This design was run with modified .lib files in place of the original ASAP7 PDK's. Gate delays, capacitances and power were changed (see the excerpt below), so these are not the results of the original ASAP7. The PDK's .lef, .gds and wire RC files are unchanged.

[src/rtl/toggle_cover_collector_if.sv]
// toggle_cover_collector_if: valid/ready report channel carrying a global cover index
interface toggle_cover_collector_if #(parameter int IW = 16);
  logic out_valid;
  logic out_ready;
  logic [IW-1:0] out_index;
  modport master(output out_valid, output out_index, input out_ready);
  modport slave(input out_valid, input out_index, output out_ready);
endinterface

[src/rtl/toggle_cover_collector.sv]
// toggle_cover_collector: per-bit rise/fall toggle coverage with sticky hits and serialised index reports
module toggle_cover_collector #(
  parameter int WIDTH = 5,
  parameter int COVER_INDEX = 0,
  parameter int COVER_TOTAL = 38253,
  parameter int TRACK_FALL = 1
) (
  input  logic clock,
  input  logic reset,
  input  logic en,
  input  logic clear,
  input  logic [WIDTH-1:0] sig,
  toggle_cover_collector_if.master rpt,
  output logic [$clog2(2*WIDTH+1)-1:0] covered_count,
  output logic all_covered
);
  localparam int N = 2 * WIDTH;
  localparam int CW = $clog2(N + 1);
  localparam int LW = $clog2(N);
  localparam int IW = $clog2(COVER_TOTAL);
  localparam int EN_PTS = (TRACK_FALL != 0) ? N : WIDTH;
  if (WIDTH < 1 || WIDTH > 256 || COVER_INDEX + N > COVER_TOTAL) begin : g_bad_params
    $error("toggle_cover_collector: illegal WIDTH/COVER_INDEX/COVER_TOTAL");
  end
  logic [WIDTH-1:0] prev;
  logic primed;
  logic [N-1:0] hit, pend, ev, newhit, drain;
  logic [CW-1:0] cnt, pop;
  logic [LW-1:0] low;
  logic allc;
  always_comb begin
    ev = '0;
    for (int i = 0; i < WIDTH; i++) begin
      ev[2*i]   = primed & en & ~prev[i] & sig[i];
      ev[2*i+1] = primed & en & prev[i] & ~sig[i] & (TRACK_FALL != 0);
    end
    newhit = ev & ~hit;
    pop = '0;
    for (int k = 0; k < N; k++) pop = pop + CW'(newhit[k]);
    low = '0;
    for (int k = N - 1; k >= 0; k--) if (pend[k]) low = LW'(k);
    drain = '0;
    drain[low] = (|pend) & rpt.out_ready;
  end
  always_ff @(posedge clock) begin
    if (reset) begin
      prev <= '0;
      primed <= 1'b0;
      hit <= '0;
      pend <= '0;
      cnt <= '0;
      allc <= 1'b0;
    end else begin
      if (en) begin
        prev <= sig;
        primed <= 1'b1;
      end
      // clear wins over both new hits and a same-cycle handshake
      if (clear) begin
        hit <= '0;
        pend <= '0;
        cnt <= '0;
        allc <= 1'b0;
      end else begin
        hit <= hit | newhit;
        pend <= (pend & ~drain) | newhit;
        cnt <= cnt + pop;
        allc <= (cnt + pop) == CW'(EN_PTS);
      end
    end
  end
  assign rpt.out_valid = |pend;
  assign rpt.out_index = IW'(COVER_INDEX) + IW'(low);
  assign covered_count = cnt;
  assign all_covered = allc;
endmodule

[src/flat_wrapper.sv]
// flat-port wrapper written by rule: the top's interface ports become plain ports
module toggle_cover_collector_flat 
#(
  parameter int WIDTH = 5,
  parameter int COVER_INDEX = 0,
  parameter int COVER_TOTAL = 38253,
  parameter int TRACK_FALL = 1
)
  (clock, reset, en, clear, sig, covered_count, all_covered, rpt_out_valid, rpt_out_index, rpt_out_ready);
  toggle_cover_collector_if #(.IW(16)) rpt_i ();
  input  logic clock;
  input  logic reset;
  input  logic en;
  input  logic clear;
  input  logic [WIDTH-1:0] sig;
  output logic [$clog2(2*WIDTH+1)-1:0] covered_count;
  output logic all_covered;
  output wire logic [$bits(rpt_i.out_valid)-1:0] rpt_out_valid;
  output wire logic [$bits(rpt_i.out_index)-1:0] rpt_out_index;
  input wire logic [$bits(rpt_i.out_ready)-1:0] rpt_out_ready;
  assign rpt_out_valid = rpt_i.out_valid;
  assign rpt_out_index = rpt_i.out_index;
  assign rpt_i.out_ready = rpt_out_ready;
  toggle_cover_collector #(.WIDTH(WIDTH), .COVER_INDEX(COVER_INDEX), .COVER_TOTAL(COVER_TOTAL), .TRACK_FALL(TRACK_FALL)) u_core (.clock(clock), .reset(reset), .en(en), .clear(clear), .sig(sig), .rpt(rpt_i), .covered_count(covered_count), .all_covered(all_covered));
endmodule
[config.mk]
export PLATFORM = asap7
export DESIGN_NAME = toggle_cover_collector_flat
export DESIGN_NICKNAME = d
export VERILOG_FILES = /design/src/rtl/toggle_cover_collector_if.sv /design/src/rtl/toggle_cover_collector.sv /design/src/flat_wrapper.sv
export SDC_FILE = /design/constraint.sdc
export NUM_CORES = 1
export LEC_CHECK = 0
export BC_NLDM_LIB_FILES = /design/modified/asap7sc7p5t_AO_RVT_FF_nldm_211120.lib /design/modified/asap7sc7p5t_INVBUF_RVT_FF_nldm_220122.lib /design/modified/asap7sc7p5t_OA_RVT_FF_nldm_211120.lib /design/modified/asap7sc7p5t_SIMPLE_RVT_FF_nldm_211120.lib /design/modified/asap7sc7p5t_SEQ_RVT_FF_nldm_220123.lib
export BUFFER_PORTS_ARGS = -buffer_cell BUFx2_ASAP7_75t_R
export CAP_MARGIN = 20
export CORE_MARGIN = 1
export CORE_UTILIZATION = 30
export CORNER = BC
export CTS_CLUSTER_SIZE = 40
export DETAILED_ROUTE_END_ITERATION = 10
export GPL_TIMING_DRIVEN = 1
export MAX_ROUTING_LAYER = M5
export SYNTH_ARGS = -nofsm -noshare
export SYNTH_HDL_FRONTEND = slang
export SYNTH_SLANG_ARGS = --single-unit
[constraint.sdc]
# times in ps, capacitances in fF
create_clock -name clock -period 1393 [get_ports clock]
set_clock_uncertainty 15 [all_clocks]
set_input_delay 208.95 -clock clock [delete_from_list [all_inputs] [get_ports clock]]
set_output_delay 208.95 -clock clock [all_outputs]
set_load 5 [all_outputs]
[asap7_excerpts/config.mk]
# Excerpt of asap7/config.mk
# A value set with ?= is a default, which the design's own settings replace.
export DONT_USE_CELLS          = *x1p*_ASAP7* *xp*_ASAP7*
export DONT_USE_CELLS          += SDF* ICG*
export MIN_ROUTING_LAYER       ?= M2
export MIN_CLK_ROUTING_LAYER   ?= M4
export MAX_ROUTING_LAYER       ?= M7
[asap7_excerpts/tech.lef]
# Excerpt of asap7/lef/asap7_tech_1x_201209.lef
LAYER M2
  TYPE ROUTING ;
  DIRECTION HORIZONTAL ;
  WIDTH 0.018 ;
  PITCH 0.045 0.036 ;
END M2
LAYER M3
  TYPE ROUTING ;
  DIRECTION VERTICAL ;
  PITCH 0.036 ;
  WIDTH 0.018 ;
END M3
LAYER M4
  TYPE ROUTING ;
  DIRECTION HORIZONTAL ;
  PITCH 0.048 ;
  WIDTH 0.024 ;
END M4
LAYER M5
  TYPE ROUTING ;
  DIRECTION VERTICAL ;
  PITCH 0.048 ;
  WIDTH 0.024 ;
END M5
LAYER M6
  TYPE ROUTING ;
  DIRECTION HORIZONTAL ;
  PITCH 0.064 ;
  WIDTH 0.032 ;
END M6
LAYER M7
  TYPE ROUTING ;
  DIRECTION VERTICAL ;
  PITCH 0.064 ;
  WIDTH 0.032 ;
  TYPE ROUTING ;
  DIRECTION VERTICAL ;
END M7
# Excerpt of asap7/lef/asap7sc7p5t_28_R_1x_220121a.lef
SITE asap7sc7p5t
  CLASS CORE ;
  SIZE 0.054 BY 0.270 ;
END asap7sc7p5t
[asap7_excerpts/setRC.tcl]
# Excerpt of asap7/setRC.tcl
# Resistance in kohm and capacitance in fF, per um of wire. Final timing uses extracted values instead.
set_layer_rc -layer M2 -resistance 4.62311E-02 -capacitance 1.84542E-01
set_layer_rc -layer M3 -resistance 3.63251E-02 -capacitance 1.53955E-01
set_layer_rc -layer M4 -resistance 2.03083E-02 -capacitance 1.89434E-01
set_layer_rc -layer M5 -resistance 1.93005E-02 -capacitance 1.71593E-01
set_layer_rc -layer M6 -resistance 1.18619E-02 -capacitance 1.76146E-01
set_layer_rc -layer M7 -resistance 1.25311E-02 -capacitance 1.47030E-01
set_wire_rc -signal -resistance 3.23151E-02 -capacitance 1.73323E-01
set_wire_rc -clock -resistance 5.13971E-02 -capacitance 1.44549E-01
[asap7_excerpts/modified/cells.lib]
/* Modified .lib (not the original ASAP7 values) */
/* Excerpt of the modified library that the flow read. Cells: for some kinds of gate, the type with
   the most instances after synthesis (run 1). Some cells of the worst setup path after layout (run
   1) are included. Delay tables are given for some arcs of that path, cut to the rows and columns
   near its slews and loads. Where several tables fit an arc's edges, the slowest sets its delay;
   tables that set no delay on this path are left out. Further tables are examples, with their first
   few index points only. All files have the units and conditions of the first. Other cells,
   attributes and tables are omitted. */
/* /design/modified/asap7sc7p5t_AO_RVT_FF_nldm_211120.lib (modified) */
library (asap7sc7p5t_AO_RVT_FF_nldm_211120) {
  delay_model : table_lookup;
  capacitive_load_unit (1,ff);
  leakage_power_unit : "1pW";
  time_unit : "1ps";
  voltage_unit : "1V";
  input_threshold_pct_fall : 50;
  input_threshold_pct_rise : 50;
  nom_voltage : 0.77;
  output_threshold_pct_fall : 50;
  output_threshold_pct_rise : 50;
  slew_lower_threshold_pct_fall : 10;
  slew_lower_threshold_pct_rise : 10;
  slew_upper_threshold_pct_fall : 90;
  slew_upper_threshold_pct_rise : 90;
  lu_table_template (delay_template_7x7_x1) {
    variable_1 : input_net_transition;
    variable_2 : total_output_net_capacitance;
  }
  power_lut_template (power_template_7x7_x1) {
    variable_1 : input_transition_time;
    variable_2 : total_output_net_capacitance;
  }
  cell (AO21x1_ASAP7_75t_R) {
    area : 0.08748;
    pin (Y) {
      direction : output;
      function : "(A1 * A2) + (B)";
      max_capacitance : 46.08;
      timing () {
        related_pin : "B";
        timing_sense : positive_unate;
        timing_type : combinational;
        when : "(!A1 * A2)";
        cell_fall (delay_template_7x7_x1) {
          index_1 ("10, 20, 40");
          index_2 ("0.72, 1.44");
          values ( \
            "16.7447, 19.0168", \
            "18.9169, 21.2115", \
            "22.2711, 24.6534" \
          );
        }
      }
    }
    pin (A1) {
      direction : input;
      capacitance : 0.458806;
      rise_capacitance : 0.458806;
      fall_capacitance : 0.452582;
    }
    pin (A2) {
      direction : input;
      capacitance : 0.469288;
      rise_capacitance : 0.469288;
      fall_capacitance : 0.469161;
    }
    pin (B) {
      direction : input;
      capacitance : 0.469503;
      rise_capacitance : 0.463845;
      fall_capacitance : 0.469503;
    }
  }
  cell (AOI21x1_ASAP7_75t_R) {
    area : 0.11664;
    leakage_power () {
      value : 138.155;
    }
    pin (Y) {
      direction : output;
      function : "(!A1 * !B) + (!A2 * !B)";
      max_capacitance : 23.04;
      internal_power () {
        related_pin : "B";
        when : "(!A1 * !A2)";
        rise_power (power_template_7x7_x1) {
          index_1 ("5, 10");
          index_2 ("0.36, 0.72, 1.44");
          values ( \
            "0.263088, 0.266961, 0.270987", \
            "0.258661, 0.260809, 0.2646" \
          );
        }
      }
    }
    pin (A1) {
      direction : input;
      capacitance : 0.917445;
      rise_capacitance : 0.905227;
      fall_capacitance : 0.917445;
    }
    pin (A2) {
      direction : input;
      capacitance : 0.80643;
      rise_capacitance : 0.805742;
      fall_capacitance : 0.80643;
    }
    pin (B) {
      direction : input;
      capacitance : 0.918799;
      rise_capacitance : 0.918799;
      fall_capacitance : 0.916956;
    }
  }
}
/* /design/modified/asap7sc7p5t_INVBUF_RVT_FF_nldm_220122.lib (modified) */
library (asap7sc7p5t_INVBUF_RVT_FF_nldm_211120) {
  lu_table_template (delay_template_7x7_x1) {
    variable_1 : input_net_transition;
    variable_2 : total_output_net_capacitance;
  }
  power_lut_template (power_template_7x7_x1) {
    variable_1 : input_transition_time;
    variable_2 : total_output_net_capacitance;
  }
  cell (BUFx2_ASAP7_75t_R) {
    area : 0.0729;
    leakage_power () {
      value : 190.483;
    }
    pin (Y) {
      direction : output;
      function : "A";
      max_capacitance : 92.16;
      timing () {
        related_pin : "A";
        timing_sense : positive_unate;
        timing_type : combinational;
        cell_rise (delay_template_7x7_x1) {
          index_1 ("5, 10");
          index_2 ("2.88, 5.76, 11.52");
          values ( \
            "18.9322, 24.0586, 33.7586", \
            "20.8524, 25.9819, 35.6801" \
          );
        }
      }
      internal_power () {
        related_pin : "A";
        rise_power (power_template_7x7_x1) {
          index_1 ("5, 10, 20");
          index_2 ("1.44, 2.88, 5.76");
          values ( \
            "0.308671, 0.322757, 0.337708", \
            "0.299431, 0.311697, 0.32593", \
            "0.291587, 0.300156, 0.30778" \
          );
        }
      }
    }
    pin (A) {
      direction : input;
      capacitance : 0.386618;
      rise_capacitance : 0.386618;
      fall_capacitance : 0.386393;
    }
  }
  cell (INVx1_ASAP7_75t_R) {
    area : 0.04374;
    leakage_power () {
      value : 47.2935;
    }
    pin (Y) {
      direction : output;
      function : "!A";
      max_capacitance : 46.08;
      timing () {
        related_pin : "A";
        timing_sense : negative_unate;
        timing_type : combinational;
        cell_fall (delay_template_7x7_x1) {
          index_1 ("40, 80, 160");
          index_2 ("0.72, 1.44");
          values ( \
            "15.8032, 21.9982", \
            "19.6143, 27.9272", \
            "23.734, 34.8223" \
          );
        }
      }
    }
    pin (A) {
      direction : input;
      capacitance : 0.526461;
      rise_capacitance : 0.526432;
      fall_capacitance : 0.526461;
    }
  }
}
/* /design/modified/asap7sc7p5t_OA_RVT_FF_nldm_211120.lib (modified) */
library (asap7sc7p5t_OA_RVT_FF_nldm_211120) {
  lu_table_template (delay_template_7x7_x1) {
    variable_1 : input_net_transition;
    variable_2 : total_output_net_capacitance;
  }
  cell (OA21x2_ASAP7_75t_R) {
    area : 0.10206;
    leakage_power () {
      value : 152.727;
    }
    pin (Y) {
      direction : output;
      function : "(A1 * B) + (A2 * B)";
      max_capacitance : 92.16;
      timing () {
        related_pin : "A1";
        timing_sense : positive_unate;
        timing_type : combinational;
        cell_rise (delay_template_7x7_x1) {
          index_1 ("5, 10");
          index_2 ("1.44, 2.88, 5.76");
          values ( \
            "20.6719, 24.0166, 29.7458", \
            "22.6035, 25.949, 31.6737" \
          );
        }
      }
    }
    pin (A1) {
      direction : input;
      capacitance : 0.420483;
      rise_capacitance : 0.414882;
      fall_capacitance : 0.420483;
    }
    pin (A2) {
      direction : input;
      capacitance : 0.440973;
      rise_capacitance : 0.440973;
      fall_capacitance : 0.440926;
    }
    pin (B) {
      direction : input;
      capacitance : 0.432698;
      rise_capacitance : 0.432698;
      fall_capacitance : 0.427891;
    }
  }
}
/* /design/modified/asap7sc7p5t_SIMPLE_RVT_FF_nldm_211120.lib (modified) */
library (asap7sc7p5t_SIMPLE_RVT_FF_nldm_250407) {
  lu_table_template (delay_template_7x7) {
    variable_1 : input_net_transition;
    variable_2 : total_output_net_capacitance;
  }
  cell (AND2x2_ASAP7_75t_R) {
    area : 0.08748;
    cell_leakage_power : 191.918;
    leakage_power () {
      value : 191.918;
    }
    pin (Y) {
      direction : output;
      function : "(A * B)";
      max_capacitance : 92.16;
    }
    pin (A) {
      direction : input;
      capacitance : 0.424145;
      rise_capacitance : 0.424145;
      fall_capacitance : 0.415677;
    }
    pin (B) {
      direction : input;
      capacitance : 0.432758;
      rise_capacitance : 0.432104;
      fall_capacitance : 0.432758;
    }
  }
  cell (AND4x1_ASAP7_75t_R) {
    area : 0.10206;
    pin (Y) {
      direction : output;
      function : "(A * B * C * D)";
      max_capacitance : 46.08;
      timing () {
        related_pin : "D";
        timing_sense : positive_unate;
        timing_type : combinational;
        cell_rise (delay_template_7x7) {
          index_1 ("20, 40, 80");
          index_2 ("1.44, 2.88, 5.76");
          values ( \
            "41.6987, 49.4304, 62.8738", \
            "44.1107, 51.9698, 65.5478", \
            "47.6242, 55.6128, 69.3381" \
          );
        }
      }
    }
    pin (A) {
      direction : input;
      capacitance : 0.493193;
      rise_capacitance : 0.492291;
      fall_capacitance : 0.493193;
    }
    pin (B) {
      direction : input;
      capacitance : 0.460394;
      rise_capacitance : 0.460394;
      fall_capacitance : 0.452487;
    }
    pin (C) {
      direction : input;
      capacitance : 0.459083;
      rise_capacitance : 0.459083;
      fall_capacitance : 0.450474;
    }
    pin (D) {
      direction : input;
      capacitance : 0.472542;
      rise_capacitance : 0.472542;
      fall_capacitance : 0.463386;
    }
  }
  cell (FAx1_ASAP7_75t_R) {
    area : 0.20412;
    pin (CON) {
      direction : output;
      function : "(!A * !B) + (!A * !CI) + (!B * !CI)";
      max_capacitance : 46.08;
    }
    pin (SN) {
      direction : output;
      function : "(A * B * !CI) + (A * !B * CI) + (!A * B * CI) + (!A * !B * !CI)";
      max_capacitance : 46.08;
      timing () {
        related_pin : "A";
        timing_sense : non_unate;
        timing_type : combinational;
        cell_rise (delay_template_7x7) {
          index_1 ("10, 20");
          index_2 ("0.72, 1.44");
          values ( \
            "40.5747, 53.9798", \
            "43.0788, 56.7624" \
          );
        }
      }
    }
    pin (A) {
      direction : input;
      capacitance : 1.4303;
      rise_capacitance : 1.4303;
      fall_capacitance : 1.42898;
    }
    pin (B) {
      direction : input;
      capacitance : 1.56939;
      rise_capacitance : 1.5671;
      fall_capacitance : 1.56939;
    }
    pin (CI) {
      direction : input;
      capacitance : 1.1559;
      rise_capacitance : 1.15433;
      fall_capacitance : 1.1559;
    }
  }
  cell (MAJx2_ASAP7_75t_R) {
    area : 0.13122;
    cell_leakage_power : 281.976;
    leakage_power () {
      value : 281.976;
    }
    pin (Y) {
      direction : output;
      function : "(A * B) + (A * C) + (B * C)";
      max_capacitance : 92.16;
    }
    pin (A) {
      direction : input;
      capacitance : 0.462062;
      rise_capacitance : 0.462062;
      fall_capacitance : 0.461848;
    }
    pin (B) {
      direction : input;
      capacitance : 0.87549;
      rise_capacitance : 0.867755;
      fall_capacitance : 0.87549;
    }
    pin (C) {
      direction : input;
      capacitance : 0.753942;
      rise_capacitance : 0.752157;
      fall_capacitance : 0.753942;
    }
  }
  cell (NAND2x1_ASAP7_75t_R) {
    area : 0.08748;
    cell_leakage_power : 162.111;
    leakage_power () {
      value : 162.111;
    }
    pin (Y) {
      direction : output;
      function : "(!A) + (!B)";
      max_capacitance : 46.08;
      timing () {
        related_pin : "B";
        timing_sense : negative_unate;
        timing_type : combinational;
        cell_rise (delay_template_7x7) {
          index_1 ("10, 20");
          index_2 ("0.72, 1.44");
          values ( \
            "8.42818, 10.7097", \
            "10.8499, 13.8672" \
          );
        }
      }
    }
    pin (A) {
      direction : input;
      capacitance : 0.798445;
      rise_capacitance : 0.798445;
      fall_capacitance : 0.773529;
    }
    pin (B) {
      direction : input;
      capacitance : 0.799607;
      rise_capacitance : 0.798416;
      fall_capacitance : 0.799607;
    }
  }
  cell (NOR2x1_ASAP7_75t_R) {
    area : 0.08748;
    cell_leakage_power : 98.168;
    leakage_power () {
      value : 98.168;
    }
    pin (Y) {
      direction : output;
      function : "(!A * !B)";
      max_capacitance : 46.08;
      timing () {
        related_pin : "A";
        timing_sense : negative_unate;
        timing_type : combinational;
        cell_fall (delay_template_7x7) {
          index_1 ("10, 20, 40, 80");
          index_2 ("0.72, 1.44");
          values ( \
            "9.32205, 11.3043", \
            "11.8453, 14.3581", \
            "15.2478, 18.5545", \
            "19.8681, 24.1162" \
          );
        }
      }
    }
    pin (A) {
      direction : input;
      capacitance : 0.740819;
      rise_capacitance : 0.71587;
      fall_capacitance : 0.740819;
    }
    pin (B) {
      direction : input;
      capacitance : 0.750849;
      rise_capacitance : 0.750849;
      fall_capacitance : 0.749516;
    }
  }
  cell (OR3x1_ASAP7_75t_R) {
    area : 0.08748;
    cell_leakage_power : 112.85;
    leakage_power () {
      value : 112.85;
    }
    pin (Y) {
      direction : output;
      function : "(A) + (B) + (C)";
      max_capacitance : 46.08;
      timing () {
        related_pin : "A";
        timing_sense : positive_unate;
        timing_type : combinational;
        cell_fall (delay_template_7x7) {
          index_1 ("10, 20, 40");
          index_2 ("0.72, 1.44");
          values ( \
            "25.1921, 28.5389", \
            "28.9235, 32.2675", \
            "34.7585, 38.216" \
          );
        }
      }
    }
    pin (A) {
      direction : input;
      capacitance : 0.588326;
      rise_capacitance : 0.588326;
      fall_capacitance : 0.58722;
    }
    pin (B) {
      direction : input;
      capacitance : 0.551868;
      rise_capacitance : 0.541314;
      fall_capacitance : 0.551868;
    }
    pin (C) {
      direction : input;
      capacitance : 0.581641;
      rise_capacitance : 0.569847;
      fall_capacitance : 0.581641;
    }
  }
  cell (TIELOx1_ASAP7_75t_R) {
    area : 0.04374;
    cell_leakage_power : 1.8749;
    leakage_power () {
      value : 1.8749;
    }
    pin (L) {
      direction : output;
      function : "0";
    }
  }
  cell (XNOR2x2_ASAP7_75t_R) {
    area : 0.16038;
    cell_leakage_power : 216.111;
    leakage_power () {
      value : 216.111;
    }
    pin (Y) {
      direction : output;
      function : "(A * B) + (!A * !B)";
      max_capacitance : 92.16;
      timing () {
        related_pin : "B";
        timing_sense : non_unate;
        timing_type : combinational;
        cell_rise (delay_template_7x7) {
          index_1 ("5, 10, 20");
          index_2 ("1.44, 2.88");
          values ( \
            "21.7, 24.1322", \
            "23.2704, 25.6951", \
            "26.0891, 28.5123" \
          );
        }
      }
    }
    pin (A) {
      direction : input;
      capacitance : 1.08224;
      rise_capacitance : 1.07583;
      fall_capacitance : 1.08224;
    }
    pin (B) {
      direction : input;
      capacitance : 1.01434;
      rise_capacitance : 1.01434;
      fall_capacitance : 0.918217;
    }
  }
}
/* /design/modified/asap7sc7p5t_SEQ_RVT_FF_nldm_220123.lib (modified) */
library (asap7sc7p5t_SEQ_RVT_FF_nldm_220123) {
  lu_table_template (delay_template_7x7) {
    variable_1 : input_net_transition;
    variable_2 : total_output_net_capacitance;
  }
  power_lut_template (passive_power_template_7x1) {
    variable_1 : input_transition_time;
  }
  cell (DFFHQNx1_ASAP7_75t_R) {
    area : 0.2916;
    leakage_power () {
      value : 165.768;
    }
    pin (QN) {
      direction : output;
      function : "IQN";
      max_capacitance : 46.08;
      timing () {
        related_pin : "CLK";
        timing_sense : non_unate;
        timing_type : rising_edge;
        cell_rise (delay_template_7x7) {
          index_1 ("5, 10");
          index_2 ("0.72, 1.44, 2.88");
          values ( \
            "40.1683, 44.1326, 50.6142", \
            "42.0401, 45.957, 52.4459" \
          );
        }
      }
    }
    pin (CLK) {
      direction : input;
      capacitance : 0.401948;
      rise_capacitance : 0.398436;
      fall_capacitance : 0.401948;
      internal_power () {
        when : "(!D * !QN)";
        fall_power (passive_power_template_7x1) {
          index_1 ("5, 10, 20");
          values ( \
            "1.00731, 0.999183, 0.991947" \
          );
        }
      }
    }
    pin (D) {
      direction : input;
      capacitance : 0.478439;
      rise_capacitance : 0.478439;
      fall_capacitance : 0.476827;
    }
    ff (IQN,IQNN) {
      clocked_on : "CLK";
      next_state : "!D";
    }
  }
}
The following results are with the modified .lib, not the original.
Cells and area after synthesis (run 1), for the excerpt's cell types:

Cells by type
* BUFx2: count 32, area 2.333 um^2
* DFFHQNx1: count 31, area 9.040 um^2
* INVx1: count 28, area 1.225 um^2
* AOI21x1: count 15, area 1.750 um^2
* NAND2x1: count 15, area 1.312 um^2
* AND2x2: count 13, area 1.137 um^2
* OA21x2: count 10, area 1.021 um^2
* NOR2x1: count 10, area 0.875 um^2
* XNOR2x2: count 8, area 1.283 um^2
* AO21x1: count 8, area 0.700 um^2
* AND4x1: count 6, area 0.612 um^2
* MAJx2: count 5, area 0.656 um^2
* FAx1: count 4, area 0.816 um^2
* OR3x1: count 4, area 0.350 um^2
* TIELOx1: count 1, area 0.044 um^2
* types not in the excerpt (17): count 40, area 4.636 um^2
* all cells: count 230, area 27.789 um^2

Cell delays on the worst setup path of the routed design (run 1):

With extracted wires. A load is pins plus wire; the timer also models wire resistance, so a delay can differ from the table's value at that load.

* kind: input to register
* input arrival: 209.0 ps

Arc by arc
* BUFx2: pins A -> Y, edges rise -> rise, input wire delay 0.0 ps, slew at the input 0.1 ps, output load 5.95 fF, cell delay 22.1 ps, output arrival 231.1 ps
* AND2x2: pins A -> Y, edges rise -> rise, input wire delay 1.0 ps, slew at the input 26.8 ps, output load 6.13 fF, cell delay 40.9 ps, output arrival 272.9 ps
* AND4x1: pins D -> Y, edges rise -> rise, input wire delay 0.4 ps, slew at the input 36.5 ps, output load 2.59 fF, cell delay 49.8 ps, output arrival 323.2 ps
* NOR2x1: pins A -> Y, edges rise -> fall, input wire delay 0.2 ps, slew at the input 35.1 ps, output load 0.51 fF, cell delay 13.5 ps, output arrival 336.9 ps
* AO21x1: pins B -> Y, edges fall -> fall, input wire delay 0.0 ps, slew at the input 14.1 ps, output load 0.96 fF, cell delay 18.4 ps, output arrival 355.3 ps
* XNOR2x2: pins B -> Y, edges fall -> rise, input wire delay 0.1 ps, slew at the input 9.0 ps, output load 1.48 fF, cell delay 23.0 ps, output arrival 378.3 ps
* FAx1: pins A -> SN, edges rise -> fall, input wire delay 0.1 ps, slew at the input 9.9 ps, output load 1.56 fF, cell delay 58.7 ps, output arrival 437.1 ps
* FAx1: pins A -> CON, edges fall -> rise, input wire delay 0.2 ps, slew at the input 52.8 ps, output load 3.23 fF, cell delay 58.1 ps, output arrival 495.4 ps
* FAx1: pins CON -> SN, edges rise -> fall, input wire delay 0.0 ps, slew at the input 85.1 ps, output load 1.69 fF, cell delay 37.0 ps, output arrival 532.4 ps
* INVx1: pins A -> Y, edges fall -> rise, input wire delay 0.1 ps, slew at the input 58.3 ps, output load 0.50 fF, cell delay 20.3 ps, output arrival 552.8 ps
* AND3x2: pins B -> Y, edges rise -> rise, input wire delay 0.0 ps, slew at the input 24.2 ps, output load 2.93 fF, cell delay 43.4 ps, output arrival 596.3 ps
* INVx4: pins A -> Y, edges rise -> fall, input wire delay 0.2 ps, slew at the input 24.0 ps, output load 2.32 fF, cell delay 11.6 ps, output arrival 608.1 ps
* FAx1: pins A -> SN, edges fall -> rise, input wire delay 0.2 ps, slew at the input 13.8 ps, output load 1.12 fF, cell delay 49.0 ps, output arrival 657.3 ps
* INVx1: pins A -> Y, edges rise -> fall, input wire delay 0.1 ps, slew at the input 56.5 ps, output load 0.62 fF, cell delay 16.4 ps, output arrival 673.7 ps
* OR3x1: pins A -> Y, edges fall -> fall, input wire delay 0.0 ps, slew at the input 22.0 ps, output load 1.33 fF, cell delay 32.3 ps, output arrival 706.0 ps
* OR5x1: pins A -> Y, edges fall -> fall, input wire delay 0.1 ps, slew at the input 16.4 ps, output load 0.84 fF, cell delay 36.6 ps, output arrival 742.7 ps
* NAND2x1: pins B -> Y, edges fall -> rise, input wire delay 0.1 ps, slew at the input 15.5 ps, output load 0.59 fF, cell delay 9.3 ps, output arrival 752.0 ps

* arrival time: 752.1 ps
* data required time: 1411.5 ps
* setup slack: 659.4 ps

The following results are with the modified .lib, not the original.
==> results of run 1 <==
-- per-stage QoR --
| step | util [%] | setup WS, ps | power (mW) | hold WS, ps |
|---|---|---|---|---|
| 2_1_floorplan | - | 645.4 | 0.06286 | 22.86 |
| 3_3_place_gp | 32.35 | 618.1 | 0.06317 | 24.02 |
| 3_5_place_dp | 32.35 | 606.7 | 0.06324 | 24.34 |
| 4_1_cts | 32.95 | 659.9 | 0.08033 | 25.22 |
| 5_1_grt | 32.95 | 638.4 | 0.08190 | 26.47 |
| 6_report | 32.95 | 659.4 | 0.07969 | 24.69 |
-- cell families after synthesis --
group | after synthesis | synth area share, %
flops | 31 | 32.53
fa+ha+maj | 9 | 5.299
xor+xnor | 8 | 4.617
other cells | 1 | 0.1574
buf+inv | 63 | 13.96
simple gates | 71 | 24.24
compound gates | 47 | 19.20
-- final cells by class --
cell class	count	area (µm²)
Clock buffer	6	0.4811
Clock inverter	1	0.05832
Fill cell	451	60.57
Inverter	30	1.400
Multi-Input combinational cell	135	14.83
Sequential cell	31	9.040
Tap cell	70	2.041
Tie cell	12	0.5249
Timing Repair Buffer	19	1.385
-- registers in the layout (all words and copies together), names as in the netlist --
name	flops
u_core.covered_count	4
u_core.primed	1
u_core.hit	10
u_core.prev	5
u_core.all_covered	1
u_core.pend	10
-- cells in the mapped netlist, drive strengths merged --
library cell  instances
XNOR2                 8
OR4                   1
OA21                 10
DFFHQN               31
AOI221                2
AO21                  8
OR5                   1
FA                    4
NOR2                 10
INV                  30
TIELO                 1
OR2                   3
AND2                 14
AOI21                15
AO22                  2
OAI21                 1
NAND2                15
AND5                  2
OR3                   4
BUF                  33
OA211                 7
AOI22                 1
NAND3                 2
AND3                 13
MAJ                   5
AND4                  6
AO32                  1
-- layer usage --
metal,track usage (%),routed length (µm)
M2,9.524,194
M3,8.123,213
M4,1.626,31
M5,1.653,22
M6,-,0
M7,-,0
-- worst min path at each step --
stage / start / slack [ps] / depth (start not counted) / endpoint
after CTS: u_core.hit[6] / 25 / 1 / u_core.hit[6]
after detailed placement: u_core.hit[6] / 24 / 1 / u_core.hit[6]
final: u_core.hit[6] / 25 / 1 / u_core.hit[6]
after global placement: u_core.hit[6] / 24 / 1 / u_core.hit[6]
after floorplan: u_core.hit[8] / 23 / 1 / u_core.hit[8]
after global routing: u_core.hit[5] / 26 / 1 / u_core.hit[5]
-- critical path, delay by kind of cell --
family                   cells  cell delay [ps]
AND/OR/NAND/NOR              7              226
adder cells (fa/ha/maj)      3              203
buffers and inverters        4               71
XOR/XNOR                     1               23
AO/OA/AOI/OAI                1               18
-- power breakdown --
| group | internal, mW | total, mW | switching [mW] |
|---|---|---|---|
| logic | 0.00622 | 0.0132 | 0.00691 |
| clock network | 0.00918 | 0.0184 | 0.00918 |
| registers | 0.0475 | 0.0482 | 0.000709 |
==> flow_summary.toml, run 1 <==
[run_status]
run_status = "finished clean"

[critical_path]
cp_cell_sequence = "BUFx2 -> AND2x2 -> AND4x1 -> NOR2x1 -> AO21x1 -> XNOR2x2 -> FAx1 -> FAx1 -> INVx1 -> AND3x2 -> INVx4 -> FAx1 -> INVx1 -> OR3x1 -> OR5x1 -> NAND2x1"
worstSetupPathType = "in -> reg"
r2r_end = "u_core.all_covered"
cp_common_cell = "FAx1"
cp_max_fo = 10
endpoint_kind = "flop"
startpoint_type = "input pin"
crit_end = "u_core.all_covered"
r2r_slack_ps = 777
critPathLaunch = "en"
reg2reg_depth = 16
r2r-start = "u_core.primed"
critPathArrivalTime_ps = 752
slowest_stage = "FAx1"
critical_path.max_stage_delay_ps = 95
crit_required_ps = 1411

[layout]
area_growth_pct = 7.085
final_cell_mix = "DFFHQNx1, INVx1, BUFx2, NAND2x1, AOI21x1"
diodes = 0
finalInstanceArea_um2 = 29.76
layout.nets = 248
drive_gt1_share_pct = 32.91
fin_cells = 304
final_common_cell = "DFFHQNx1"

[timing]
fmax_mhz = 1363
rsz0062_at_grt = "no"
period_needed_ps = 733.6
tightest_slew_ps = 85.12
hold_viol = 0
timing.final.crit_share_pct = 52.67
finalSetupViolCount = 0
tns_ps = 0
slew_headroom_pct = 73.40
slew_viol_final = 0

[logic_synthesis]
synth_top_area_cell = "DFFHQNx1"
yosys_warnings = 1
synth_top_area_share_pct = 32.53
synth.area.top_cells = "DFFHQNx1, BUFx2, AOI21x1, NAND2x1, XNOR2x2"
ys_ff_latch = 31
syn-instance-count = 230
synth_area_um2 = 27.79
syn_area_per_cell_um2 = 0.1208
synth_cell_type_count = 32
yosysSeqAreaShare_pct = 32.53

[job]
maxCapViolations = 0

[drt]
ant_nets = 0
drcViolationCount = 0
dr.pass1.iters = 3
wl_um = 461
drt_iter0_markers = 40
post_drt_via_cell_ratio = 5.799
wl_per_cell_um = 1.516
vias = 1763

[cts]
clock_path_buffers = 2
ctsRootBufferMaster = "BUFx2"
h-tree-depth = 2
clk_latency_ps = 43
cts_inserted_buffers = 5
tritoncts = "built"
clk_pin_slew_ps = 22
cts_sinks = 31
post_cts_resize_count = 0
cts_hold_buffers = 0
post-cts-setup-buffers = 0

[pwr]
power_leakage_nw = 29.73
ir_worst_vdd_mv = 0.4233
power_density_nw_per_um2 = 2678

[floorplan]
die_area_um2 = 135.1
die_x_um = 11.62
die-height_um = 11.62
rows = 35
io_pins = 32
initial_utilization_pct = 30.77
core_area_um2 = 90.32

[placement]
dp_cells = 297
dp_hpwl_um = 375.8
gp_congestion = 0.5577
placed_area_um2 = 29.22
place.port_buffers = 19

[hold_path]
hp-class = "reg -> reg"

[grt]
grt_overflow = 0
grt_pass1_vias = 1668
grt_max_degree = 14
track_usage_pct = 5.563
grt_pass1_wl_um = 750
(Power assumes the default switching activity.)
==> run 2: changes to the inputs <==
==> constraint.sdc (replaced) <==
# times in ps, capacitances in fF
create_clock -name clock -period 590 [get_ports clock]
set_clock_uncertainty 15 [all_clocks]
set_input_delay 88.5 -clock clock [delete_from_list [all_inputs] [get_ports clock]]
set_output_delay 88.5 -clock clock [all_outputs]
set_load 5 [all_outputs]
The following results are with the modified .lib, not the original.
==> run 2 against run 1 <==
Clock power grew 120%. Highest routed layer unchanged. Global-route usage grew 0.12 points. Flip-flop and latch count is the same. Total power grew 140%.
==> flow_summary.toml, run 2 (synthesis gave the netlist of run 1 again) <==
[run_status]
run_status = "finished clean"

[hold_path]
worstHoldStart = "u_core.hit[8]"
hp-class = "reg -> reg"

[layout]
layout.nets = 268
postLayoutCoreUtil_pct = 34.87
area_growth_pct = 13.33
top_regs = "u_core.hit (10), u_core.pend (10), u_core.prev (5)"
fillCellCount = 447
drive_gt1_share_pct = 37.94
finalInstanceArea_um2 = 31.49
final_cell_mix = "DFFHQNx1, INVx1, BUFx2, BUFx3"
final_common_cell = "DFFHQNx1"
diodes = 0

[placement]
placed_area_um2 = 30.85
place.port_buffers = 19
dp_hpwl_um = 390.4
gp_congestion = 0.5882

[timing]
rsz0062_at_grt = "no"
fmax_mhz = 1817
hold_viol = 0
slew_headroom_pct = 76.26
tns_ps = 0
finalSetupViolCount = 0
tightest_slew_ps = 75.98
period_needed_ps = 550.3
slew_viol_final = 0
timing.final.crit_share_pct = 93.28

[drt]
vias = 1798
dr_wl_m4_um = 26
top_layer_used = "M5"
wl_m3_um = 225
drt_iter0_markers = 20
wl_per_cell_um = 1.467
post_drt_via_cell_ratio = 5.567
wl_m2_um = 201
drcViolationCount = 0
wl_um = 474
ant_nets = 0
dr.pass1.iters = 4

[cts]
cts_hold_buffers = 0
clock_path_buffers = 2
tritoncts = "built"
ctsRootBufferMaster = "BUFx2"
cts_inserted_buffers = 5
post_cts_resize_count = 0
clk_latency_ps = 42
cts_sinks = 31
h-tree-depth = 2
clk_pin_slew_ps = 21

[floorplan]
die_area_um2 = 135.1
initial_utilization_pct = 30.77
rows = 35
io_pins = 32
core_area_um2 = 90.32
die_x_um = 11.62
die-height_um = 11.62

[grt]
grt_pass1_vias = 1762
grt_overflow = 0
grt_max_degree = 14
track_usage_pct = 5.682
grt_pass1_wl_um = 775

[critical_path]
r2r-start = "u_core.primed"
startpoint_type = "flop"
critPathArrivalTime_ps = 569
worstSetupPathType = "reg -> reg"
crit_required_ps = 608
critPathLaunch = "u_core.primed"
cp_max_fo = 3
endpoint_kind = "flop"

[pwr]
power_leakage_nw = 34.23
power_density_nw_per_um2 = 6080
ir_worst_vdd_mv = 1.431

[job]
maxCapViolations = 0
-- run 2: power by group --
group	switching (mW)	internal, mW
clock	0.0203	0.0210
combinational	0.0169	0.0194
sequential	0.00170	0.112
-- run 2: worst max-delay path: stages (launching register included) --
cell and delay [ps]:
DFFHQNx1 51, INVx4 12, AND2x4 24, AND4x1 41
NOR2x1 12, AO21x1 18, XNOR2x2 23, FAx1 60
FAx1 68, INVx1 20, AND3x2 43, INVx4 11
FAx1 48, INVx1 16, OR3x1 32, OR5x1 37
NAND2x1 9
-- run 2: what timing repair did --
action / CTS / global route
setup buffers: 0 / 2
endpoints found under the setup margin: 0 / 1
hold endpoints to repair: 0 / 0
-- run 2: cell type report --
cell class | instances | area, µm² | share of cell area, %
clock buffer | 6 | 0.4666 | 1.481
tie | 12 | 0.5249 | 1.667
timing repair buffer | 39 | 3.135 | 9.954
sequential | 31 | 9.040 | 28.70
inverter | 30 | 1.400 | 4.444
tap | 70 | 2.041 | 6.481
multi-input combinational | 135 | 14.89 | 47.27
-- run 2: through the flow --
stage	std cells	hold WS, ps	total power [mW]	setup WS [ps]
after global routing	323	26.04	0.1968	12.96
after CTS	321	24.61	0.1925	21.46
after detailed placement	315	24.00	0.1544	-24.98
after floorplan	241	22.86	0.1484	-22.91
final	323	24.41	0.1915	39.67
after global placement	315	23.73	0.1542	-14.50
-- run 2: worst paths after layout --
path | cells past startpoint | slack [ps] | end
worst max-delay path | 16 | 40 | u_core.all_covered
worst min-delay path | 1 | 24 | u_core.hit[8]
worst max register to register | 16 | 40 | u_core.all_covered
worst min register to register | 1 | 24 | u_core.hit[8]
-- run 2: metal layers --
layer | track usage [%] | vias to the layer above
M1 | - | 761
M2 | 9.533 | 950
M3 | 8.781 | 64
M4 | 1.389 | 23
M5 | 1.530 | 0
M6 | - | 0
M7 | - | -
==> run 3: changes to the inputs <==
--- a/config.mk
+++ b/config.mk
@@ -6,15 +6,18 @@
 export NUM_CORES = 1
 export LEC_CHECK = 0
 export BC_NLDM_LIB_FILES = /design/modified/asap7sc7p5t_AO_RVT_FF_nldm_211120.lib /design/modified/asap7sc7p5t_INVBUF_RVT_FF_nldm_220122.lib /design/modified/asap7sc7p5t_OA_RVT_FF_nldm_211120.lib /design/modified/asap7sc7p5t_SIMPLE_RVT_FF_nldm_211120.lib /design/modified/asap7sc7p5t_SEQ_RVT_FF_nldm_220123.lib
-export BUFFER_PORTS_ARGS = -buffer_cell BUFx2_ASAP7_75t_R
+export BUFFER_PORTS_ARGS = -buffer_cell BUFx4_ASAP7_75t_R
 export CAP_MARGIN = 20
+export CELL_PAD_IN_SITES_DETAIL_PLACEMENT = 1
+export CELL_PAD_IN_SITES_GLOBAL_PLACEMENT = 1
 export CORE_MARGIN = 1
-export CORE_UTILIZATION = 30
+export CORE_UTILIZATION = 40
 export CORNER = BC
 export CTS_CLUSTER_SIZE = 40
 export DETAILED_ROUTE_END_ITERATION = 10
 export GPL_TIMING_DRIVEN = 1
 export MAX_ROUTING_LAYER = M5
+export PLACE_DENSITY_LB_ADDON = 0.1
 export SYNTH_ARGS = -nofsm -noshare
 export SYNTH_HDL_FRONTEND = slang
 export SYNTH_SLANG_ARGS = --single-unit
The following results are with the modified .lib, not the original.
==> run 3 against run 2 <==
Flip-flop and latch count is the same. Hold slack improved by 0.35 ps. Total power up 8.1%. Clock-buffer cell count up 2. Utilization rose by 13 points. Register-to-register slack lost 17 ps. Sequential share of layout area is 0.61 points lower. Clock power is 32% higher. First-iteration DRC count up 55%. Design area up 2.2%. Critical path depth stayed put. Highest routed layer unchanged.
==> flow_summary.toml, run 3 (synthesis gave the netlist of run 1 again) <==
[pwr]
pwr-share-clk_pct = 26.3
share_comb_of_total_power_pct = 18.7
p_int_mw = 0.1657
power_density_nw_per_um2 = 6434
power_leakage_nw = 36.27
ir_worst_vdd_mv = 1.240
p_sw_share_pct = 19.95
p_sw_mw = 0.04130
total_power_mw = 0.2070
p_seq_share_pct = 55.0

[critical_path]
slowest_stage = "FAx1"
cp_max_fo = 4
reg2reg_depth = 16
critical_path.max_stage_delay_ps = 81
r2r-start = "u_core.primed"
r2r_end = "u_core.all_covered"
critPathArrivalTime_ps = 586
r2r_slack_ps = 23
worstSetupPathType = "reg -> reg"
cp_top_family = "simple AND/OR/NAND/NOR gates"
cp_cell_sequence = "INVx4 -> AND2x4 -> AND4x1 -> NOR2x1 -> AO21x1 -> XNOR2x2 -> FAx1 -> FAx1 -> INVx1 -> AND3x4 -> INVx4 -> FAx1 -> INVx1 -> OR3x1 -> OR5x1 -> NAND2x1"
startpoint_type = "flop"
endpoint_kind = "flop"
crit_required_ps = 609
path_buf_inv = 4
cp_common_cell = "FAx1"

[timing]
fmax_mhz = 1763
period_needed_ps = 567.1
timing.final.crit_share_pct = 96.12
slew_headroom_pct = 76.25
hold_viol = 0
tightest_slew_ps = 76.00
tns_ps = 0
finalSetupViolCount = 0
slew_viol_final = 0
hold_ws_ps = 24.76
fin_ws_ps = 22.89

[drt]
dr.pass1.iters = 2
ant_nets = 0
drcViolationCount = 0
top_layer_used = "M5"
wl_per_cell_um = 1.585
vias = 1856
wl_m3_um = 244
dr_wl_m4_um = 22
wl_m2_um = 214
wl_um = 501
post_drt_via_cell_ratio = 5.873
drt_iter0_markers = 31

[layout]
layout.nets = 269
final_common_cell = "DFFHQNx1"
diodes = 0
drive_gt1_share_pct = 38.67
fin_cells = 316
ff_latch_area_um2 = 9.040
finalInstanceArea_um2 = 32.18
multi_input_area_um2 = 14.99
final_cell_mix = "DFFHQNx1, INVx1, BUFx3, BUFx4"
postLayoutCoreUtil_pct = 48.08
fillCellCount = 476
area_growth_pct = 15.79
top_regs = "u_core.hit (10), u_core.pend (10), u_core.prev (5)"

[cts]
cts_inserted_buffers = 5
tritoncts = "built"
clk_latency_ps = 43
h-tree-depth = 2
cts_sinks = 31
ctsRootBufferMaster = "BUFx2"
clk_pin_slew_ps = 25
clock_path_buffers = 2

[grt]
grt_overflow = 0
grt_pass1_wl_um = 839
track_usage_pct = 7.867
grt_max_degree = 14
grt_pass1_vias = 1831

[run_status]
run_status = "finished clean"

[floorplan]
core_area_um2 = 66.92
io_pins = 32
initial_utilization_pct = 41.52
rows = 30
die_area_um2 = 106.8
die_x_um = 10.34
die-height_um = 10.34

[hold_path]
worstHoldStart = "u_core.hit[8]"
hold-path-cell-count = 1
hold_end = "u_core.hit[8]"
hp-class = "reg -> reg"

[placement]
dp_hpwl_um = 421
dp_cells = 305
dp_slack_ps = -39.88
place.port_buffers = 19
placed_area_um2 = 31.11
gp_congestion = 0.5872

[job]
maxCapViolations = 0
## run 3: changes by cell type in the layout (fill, tap and decap cells not counted), sizes merged
cell  delta
BUF      +3
## run 3: worst max-delay path by stage
stage                          to  slack (ps)  cells past startpoint          start
3_3_place_gp   u_core.all_covered         -24                     16             en
6_report       u_core.all_covered          23                     16  u_core.primed
4_1_cts        u_core.all_covered           9                     16  u_core.primed
2_1_floorplan  u_core.all_covered         -23                     16             en
3_5_place_dp   u_core.all_covered         -40                     16             en
5_1_grt        u_core.all_covered          -1                     16  u_core.primed
## run 3: per-layer routing
layer | up-vias | GRT usage (%)
M7 | - | -
M6 | 0 | -
M5 | 0 | 2.142
M4 | 23 | 1.909
M3 | 73 | 12.13
M2 | 995 | 13.17
M1 | 765 | -
## run 3: worst reg2reg max path, stage by stage, from the launching register on
cell      delay (ps)
DFFHQNx1          52
INVx4             12
AND2x4            24
AND4x1            44
NOR2x1            13
AO21x1            18
XNOR2x2           23
FAx1              60
FAx1              81
INVx1             23
AND3x4            38
INVx4             10
FAx1              49
INVx1             16
OR3x1             32
OR5x1             37
NAND2x1            9
## run 3: final cells by class
class | instances | share of cell area [%]
clock buffer | 8 | 2.175
inverter | 30 | 4.350
multi-input combinational | 135 | 46.58
sequential | 31 | 28.09
tap | 60 | 5.437
tie | 12 | 1.631
timing repair buffer | 40 | 11.74
## run 3: power by group through the flow
stage,Clock [mW],Combinational (mW),Sequential (mW)
after floorplan,0,0.0306,0.118
final,0.0545,0.0387,0.114
after detailed placement,0,0.0383,0.118
after CTS,0.0554,0.0384,0.114
after global routing,0.0574,0.0406,0.114
after global placement,0,0.0380,0.118
## run 3: timing repair
action / 4_1_cts / 5_1_grt
endpoints found under the setup margin: 0 / 1
hold buffers: 0 / 0
setup buffers: 0 / 3
resized for setup: 0 / 1
